===== src/rtl/sat_counter.sv =====
// Saturating up-counter with synchronous clear.
//   clk, rst_n : clock, synchronous active-low reset
//   inc        : add one, holds at all-ones
//   clr        : force to zero; wins over inc
//   cnt        : current count
module sat_counter #(
  parameter int CNT_W = 16
) (
  input  logic             clk,
  input  logic             rst_n,
  input  logic             inc,
  input  logic             clr,
  output logic [CNT_W-1:0] cnt
);

  logic [CNT_W-1:0] cnt_q;
  logic [CNT_W-1:0] cnt_d;

  always_comb begin
    cnt_d = cnt_q;
    if (clr) begin
      cnt_d = '0;
    end else if (inc && (cnt_q != {CNT_W{1'b1}})) begin
      cnt_d = cnt_q + 1'b1;
    end
  end

  always_ff @(posedge clk) begin
    if (!rst_n) begin
      cnt_q <= '0;
    end else begin
      cnt_q <= cnt_d;
    end
  end

  assign cnt = cnt_q;

endmodule


===== config.mk =====
export PLATFORM = asap7
export DESIGN_NAME = sat_counter
export DESIGN_NICKNAME = d
export VERILOG_FILES = /design/src/rtl/sat_counter.sv
export SDC_FILE = /design/constraint.sdc
export NUM_CORES = 1
export LEC_CHECK = 0
export ABC_AREA = 1
export BUFFER_PORTS_ARGS = -buffer_cell BUFx2_ASAP7_75t_R
export CORE_MARGIN = 0.75
export CORE_UTILIZATION = 29
export CORNER = WC
export DETAILED_ROUTE_END_ITERATION = 6
export PLACE_DENSITY = 0.55
export SLEW_MARGIN = 25
export SYNTH_ARGS = -nofsm -noshare
export SYNTH_HDL_FRONTEND = slang
export SYNTH_SLANG_ARGS = --single-unit

===== constraint.sdc =====
# times in ps, capacitances in fF
create_clock -name clk -period 717 [get_ports clk]
set_input_delay 71.7 -clock clk [delete_from_list [all_inputs] [get_ports clk]]
set_output_delay 71.7 -clock clk [all_outputs]
set_load 5 [all_outputs]

==> run_results.csv, run 1 <==
group,metric,value,unit
run_status,status,"completed",
sta,fin_crit,479,ps
clock_network,insertion_delay,66,ps
clock_network,hold_buffers,0,
critical_path,crit_path_frequent_cell,"AOI21x1",
synthesis,synthTopCellsByArea,"DFFHQNx1 (29%), NAND2x1 (15%), NOR2x1 (13%)",
critical_path,timing_worst_setup_path_type,"flop to flop",
die,start_util,29.9,%
sta,worst_pin_slew,222,ps
clock_network,cts.repair.resized,0,
synthesis,yosysSeqAreaShare,28.7,%
grt,grt_pass1_wl,482,µm
sta,rsz0062_at_grt,"no",
critical_path,max_stage_delay,118,ps
critical_path,rrSetupSlack,238,ps
power,powerDensity,1840,mW/mm²
clock_network,cts_max_path_buffers,2,
final_layout,fin_nets,170,
synthesis,syn_nets,147,
critical_path,crit_family,"simple AND/OR/NAND/NOR gates",
critical_path,path_cells,"NOR2x1, NAND2x2, NOR2x2, AOI21x1, INVx2, NAND2x1, AOI21x1",
worst_hold_path,min_path_type,"input port to flop",
drt,dr.pass1.iters,3,
critical_path,setup.worst_path.start,"cnt[4]$_SDFFE_PP0P_",
drt,drc_errors,0,
synthesis,synth_area,16.3,µm²
critical_path,path_buf_inv,1,
grt,grt_max_degree,14,
drt,routed_wl,291,µm
die,die_h,8.99,µm
drt,drt_iter0_markers,16,
synthesis,ys_warn_count,1,
critical_path,cp.required,781,ps
sta,final.setup.tns,0,ps
critical_path,rr_worst_depth,7,
power,max-vdd-ir-drop,404,µV
placement,port_buffers,19,
drt,vias,1119,
synthesis,synth.avg_cell_area,0.114,µm²
synthesis,synth_comb_area_leader,"simple AND/OR/NAND/NOR gates",
final_layout,diodes,0,
final_layout,largest_reg_flops,16,
clock_network,postCtsSetupBuffers,0,
critical_path,cp.depth,7,
grt,track_usage,4.89,%
sta,slew_viol_final,0,
worst_hold_path,min-delay-start,"clr",
job,cap_violations,0,
critical_path,crit_end,"cnt[8]$_SDFFE_PP0P_",
synthesis,syn_inst,143,
synthesis,ys_ff_latch,16,
clock_network,tritoncts,"done",
die,dieArea,80.8,µm²
synthesis,yosysTopAreaCell,"DFFHQNx1",
die,fp.coreArea,54.3,µm²
critical_path,critPathSlowestCell,"DFFHQNx1",
clock_network,clkSinkCount,16,
critical_path,r2r-start,"cnt[4]$_SDFFE_PP0P_",
power,power_leakage,222,nW
clock_network,cts_root_buf,"BUFx2",
critical_path,cp-end-kind,"flop",
synthesis,synth-simple-area-share,38.9,%
grt,grt_pass1_vias,1116,
synthesis,yosys.area_share.xor_xnor,3.95,%
sta,hold_violations,0,
critical_path,r2r-end,"cnt[8]$_SDFFE_PP0P_",
sta,fmax,2090,MHz
die,rows,27,
sta,period_share,66.8,%
drt,postRouteAntennaNets,0,
power,finalPower,0.0357,mW
sta,finalClockSkew,6.93,ps
synthesis,synth_compound_area_share,20.6,%
placement,place_hpwl,240,µm
final_layout,drive_above_1_share,25.5,%
die,die_w,8.99,µm
sta,slew_headroom,30.6,%
synthesis,synth_top_area_share,28.7,%
worst_hold_path,hold_depth,4,
sta,setup_viol,0,
grt,overflow,0,
critical_path,cp_data_arrival_time,543,ps
drt,via_per_inst,5.11,
final_layout,area_growth,19.4,%
critical_path,cp_max_fo,13,
critical_path,worstSetupStartpointType,"flop",
clock_network,cts_buffers,3,
synthesis,synth_fa_ha_area_share,0,%
drt,wl_per_cell,1.33,µm
synthesis,synthDistinctLibCells,18,
die,ios,20,
clock_network,h-tree-depth,1,
placement,gp_congestion,0.513,
clock_network,clkTransAtPathRegs,48,ps
layer usage:
layer	global-route usage, %	vias up	wire (µm)
M1	-	481	-
M2	11.2	576	125
M3	9.16	46	134
M4	1.15	16	17
M5	2.31	0	14
M6	0	0	0
M7	0	-	0
cell type report:
| type | count | area [µm²] |
|---|---|---|
| fillers | 293 | 34.9 |
| multi-input cells | 101 | 10.3 |
| flip-flops and latches | 16 | 4.67 |
| well taps | 54 | 1.57 |
| repair buffers | 19 | 1.39 |
| inverters | 25 | 1.12 |
| clock buffers | 4 | 0.335 |
worst min path at each step:
stage,to,slack (ps)
after global routing,cnt[13]$_SDFFE_PP0P_,73
after detailed placement,cnt[15]$_SDFFE_PP0P_,90
after floorplan,cnt[15]$_SDFFE_PP0P_,84
after global placement,cnt[15]$_SDFFE_PP0P_,88
after CTS,cnt[13]$_SDFFE_PP0P_,70
final,cnt[13]$_SDFFE_PP0P_,73
Yosys cell counts (all sizes together):
| master | instances |
|---|---|
| XOR2 | 4 |
| BUF | 1 |
| AND2 | 7 |
| AO21 | 2 |
| OAI21 | 8 |
| INV | 25 |
| NAND2 | 29 |
| NAND3 | 1 |
| AOI21 | 16 |
| AOI211 | 1 |
| AND3 | 3 |
| NOR3 | 1 |
| NOR2 | 27 |
| OA21 | 2 |
| DFFHQN | 16 |
where the power goes:
| group | total (mW) | switching [mW] | internal, mW |
|---|---|---|---|
| Clock | 0.0121 | 0.00673 | 0.00533 |
| Sequential | 0.0209 | 0.000106 | 0.0207 |
| Combinational | 0.00276 | 0.00190 | 0.000686 |
kinds of logic after synthesis:
family / count (synthesis)
and+or+nand+nor: 68
AOI/OAI and AO/OA: 29
buffers and inverters: 26
DFF: 16
xor gates and xnor gates: 4
layout by cell type (no fill, tap or decap), drive strengths merged:
cell type  count
INV           25
AO21           2
BUF           23
AOI211         1
XOR2           4
AND2           7
DFFHQN        16
OA21           2
NOR2          27
OAI21          8
AOI21         16
NAND2         29
NOR3           1
AND3           3
NAND3          1
worst register-to-register path, delay by kind of cell, from the launching register on:
kind                   cells  stage delay [ps]
AND/OR/NAND/NOR            4              153
AO/OA/AOI/OAI              2              131
flip-flops                 1              118
buffers and inverters      1               77
stage by stage:
step | worst slack [ps] | cell area, µm² | cells | util (%) | hold slack, ps
after floorplan | 355 | 16.3 | 143 | - | 84.5
after global placement | 244 | 19.1 | 215 | 35.1 | 88.0
after detailed placement | 238 | 19.1 | 215 | 35.1 | 90.5
after CTS | 233 | 19.4 | 219 | 35.7 | 70.0
after global routing | 212 | 19.4 | 219 | 35.7 | 72.8
final | 238 | 19.4 | 219 | 35.7 | 72.9
(Power assumes the default switching activity.)
==> inputs of run 2 (changes only) <==
Clock period 717 ps to 500 ps, I/O delays scaled along.
==> run 2 against run 1 <==
Maximum frequency is 8.9% higher. Wire length stayed put. Hold slack worse by 22 ps. Final cell count stayed put. Core utilization is 0.081 points lower. Critical path depth stayed put. Global-route usage is 0.063 points higher. Sequential power is 43% higher. First-iteration DRC count is 44% lower. Via count is 1.8% higher. Non-clock buffer count is 1 higher. Die area stayed put. Largest cell class unchanged.
==> run_results.csv, run 2 (synthesized netlist as in run 1, its figures left out) <==
group,metric,value,unit
sta,fmax,2270,MHz
run_status,status,"completed",
critical_path,path_buf_inv,1,
drt,drt_iter0_markers,9,
critical_path,crit_end,"cnt[9]$_SDFFE_PP0P_",
power,power_leakage,221,nW
final_layout,final_cells,219,
sta,slew_headroom,60.8,%
final_layout,mostFrequentLayoutCell,"NAND2x1",
job,cap_violations,0,
sta,final.setup.tns,0,ps
drt,dr.pass1.iters,2,
critical_path,worstSetupStartpointType,"flop",
sta,period_share,88.0,%
power,max-vdd-ir-drop,677,µV
clock_network,postCtsSetupBuffers,0,
final_layout,diodes,0,
critical_path,cp_max_fo,7,
sta,whs,51.3,ps
die,rows,27,
final_layout,fin_nets,171,
drt,postRouteAntennaNets,0,
sta,rsz0062_at_grt,"no",
clock_network,cts_max_path_buffers,2,
sta,fin_crit,440,ps
grt,grt_pass1_vias,1149,
clock_network,clkTransAtPathRegs,45,ps
die,die_w,8.99,µm
power,powerDensity,2480,mW/mm²
final_layout,regArea,4.67,µm²
final_layout,fill_cells,287,
grt,track_usage,4.95,%
die,start_util,29.9,%
sta,slew_viol_final,0,
critical_path,r2r-end,"cnt[9]$_SDFFE_PP0P_",
clock_network,tritoncts,"done",
placement,dp_slack,68.0,ps
final_layout,area_growth,19.1,%
placement,place_hpwl,246,µm
final_layout,utilization,35.6,%
clock_network,clkSinkCount,16,
sta,hold_violations,0,
sta,worst_pin_slew,125,ps
critical_path,critPathSlowestCell,"DFFHQNx1",
final_layout,multiInputGateArea,10.3,µm²
critical_path,timing_worst_setup_path_type,"flop to flop",
grt,grt_max_degree,11,
critical_path,max_stage_delay,109,ps
clock_network,cts_root_buf,"BUFx2",
critical_path,rr_worst_depth,7,
placement,gp_congestion,0.506,
critical_path,rrSetupSlack,60,ps
critical_path,setup.worst_path.start,"cnt[12]$_SDFFE_PP0P_",
critical_path,cp.depth,7,
grt,grt_pass1_wl,490,µm
critical_path,path_cells,"NOR2x1, NAND2x1, NOR2x1, AOI21x1, BUFx2, OAI21x1, AOI21x1",
sta,finalClockSkew,5.96,ps
critical_path,crit_family,"simple AND/OR/NAND/NOR gates",
drt,drc_errors,0,
critical_path,r2r-start,"cnt[12]$_SDFFE_PP0P_",
final_layout,largest_reg_flops,16,
worst_hold_path,min_path_type,"input port to flop",
clock_network,hold_buffers,0,
clock_network,h-tree-depth,1,
sta,fin_ws,60.2,ps
grt,overflow,0,
die,ios,20,
sta,setup_viol,0,
critical_path,cp_data_arrival_time,481,ps
critical_path,cp.required,541,ps
drt,vias,1139,
die,die_h,8.99,µm
clock_network,insertion_delay,65,ps
drt,via_per_inst,5.20,
drt,wl_per_cell,1.33,µm
final_layout,drive_above_1_share,25.5,%
placement,dp.cells,216,
clock_network,cts.repair.resized,0,
critical_path,cp-end-kind,"flop",
die,dieArea,80.8,µm²
die,fp.coreArea,54.3,µm²
final_layout,most-common-layout-cells,"NAND2x1 (27), NOR2x1 (25), INVx1 (23), BUFx2 (23)",
placement,port_buffers,19,
clock_network,cts_buffers,3,
drt,routed_wl,291,µm
run 2: changes by cell type in the layout (fill, tap and decap cells not counted):
cell / change
BUFx2: +1
BUFx4f: -1
run 2: stage by stage:
stage	instance area, µm²	total power, mW
floorplan	16.3	0.0344
global placement	19.1	0.0353
detailed placement	19.1	0.0353
CTS	19.4	0.0486
global route	19.4	0.0497
finish	19.4	0.0481
run 2: how the worst min path moves through the flow:
stage,start,end,slack [ps],depth (start not counted)
final,clr,cnt[12]$_SDFFE_PP0P_,51,4
after global routing,clr,cnt[13]$_SDFFE_PP0P_,53,4
after CTS,clr,cnt[10]$_SDFFE_PP0P_,52,4
after detailed placement,cnt[15]$_SDFFE_PP0P_,cnt[15]$_SDFFE_PP0P_,90,1
after global placement,cnt[15]$_SDFFE_PP0P_,cnt[15]$_SDFFE_PP0P_,87,1
after floorplan,cnt[15]$_SDFFE_PP0P_,cnt[15]$_SDFFE_PP0P_,84,1
run 2: worst register-to-register path, delay by kind of cell, from the launching register on:
kind,cells,stage delay [ps]
flip-flops,1,109
AND/OR/NAND/NOR,3,121
buffers and inverters,1,76
AO/OA/AOI/OAI,3,110
run 2: power by group:
group,switching (mW),leakage (nW),internal [mW]
logic,0.00281,178,0.00105
registers,0.000158,40.2,0.0297
clock network,0.00922,2.83,0.00485
total,0.0122,221,0.0356
run 2: layout make-up:
type / instances / area share (%)
clock buffer: 3 / 1.13
inverter: 25 / 5.80
multi-input combinational: 101 / 53.3
sequential: 16 / 24.1
tap: 54 / 8.13
timing repair buffer: 20 / 7.53
run 2: layer usage:
metal  vias up  routed length, µm  part of all wire (%)  GRT usage [%]
M1         482                  -                     -              -
M2         606                117                    40           10.4
M3          38                143                    49           10.1
M4          13                 18                   6.2           1.52
M5           0                 12                   4.1           1.93
M6           0                  0                     0              0
M7           -                  0                     0              0
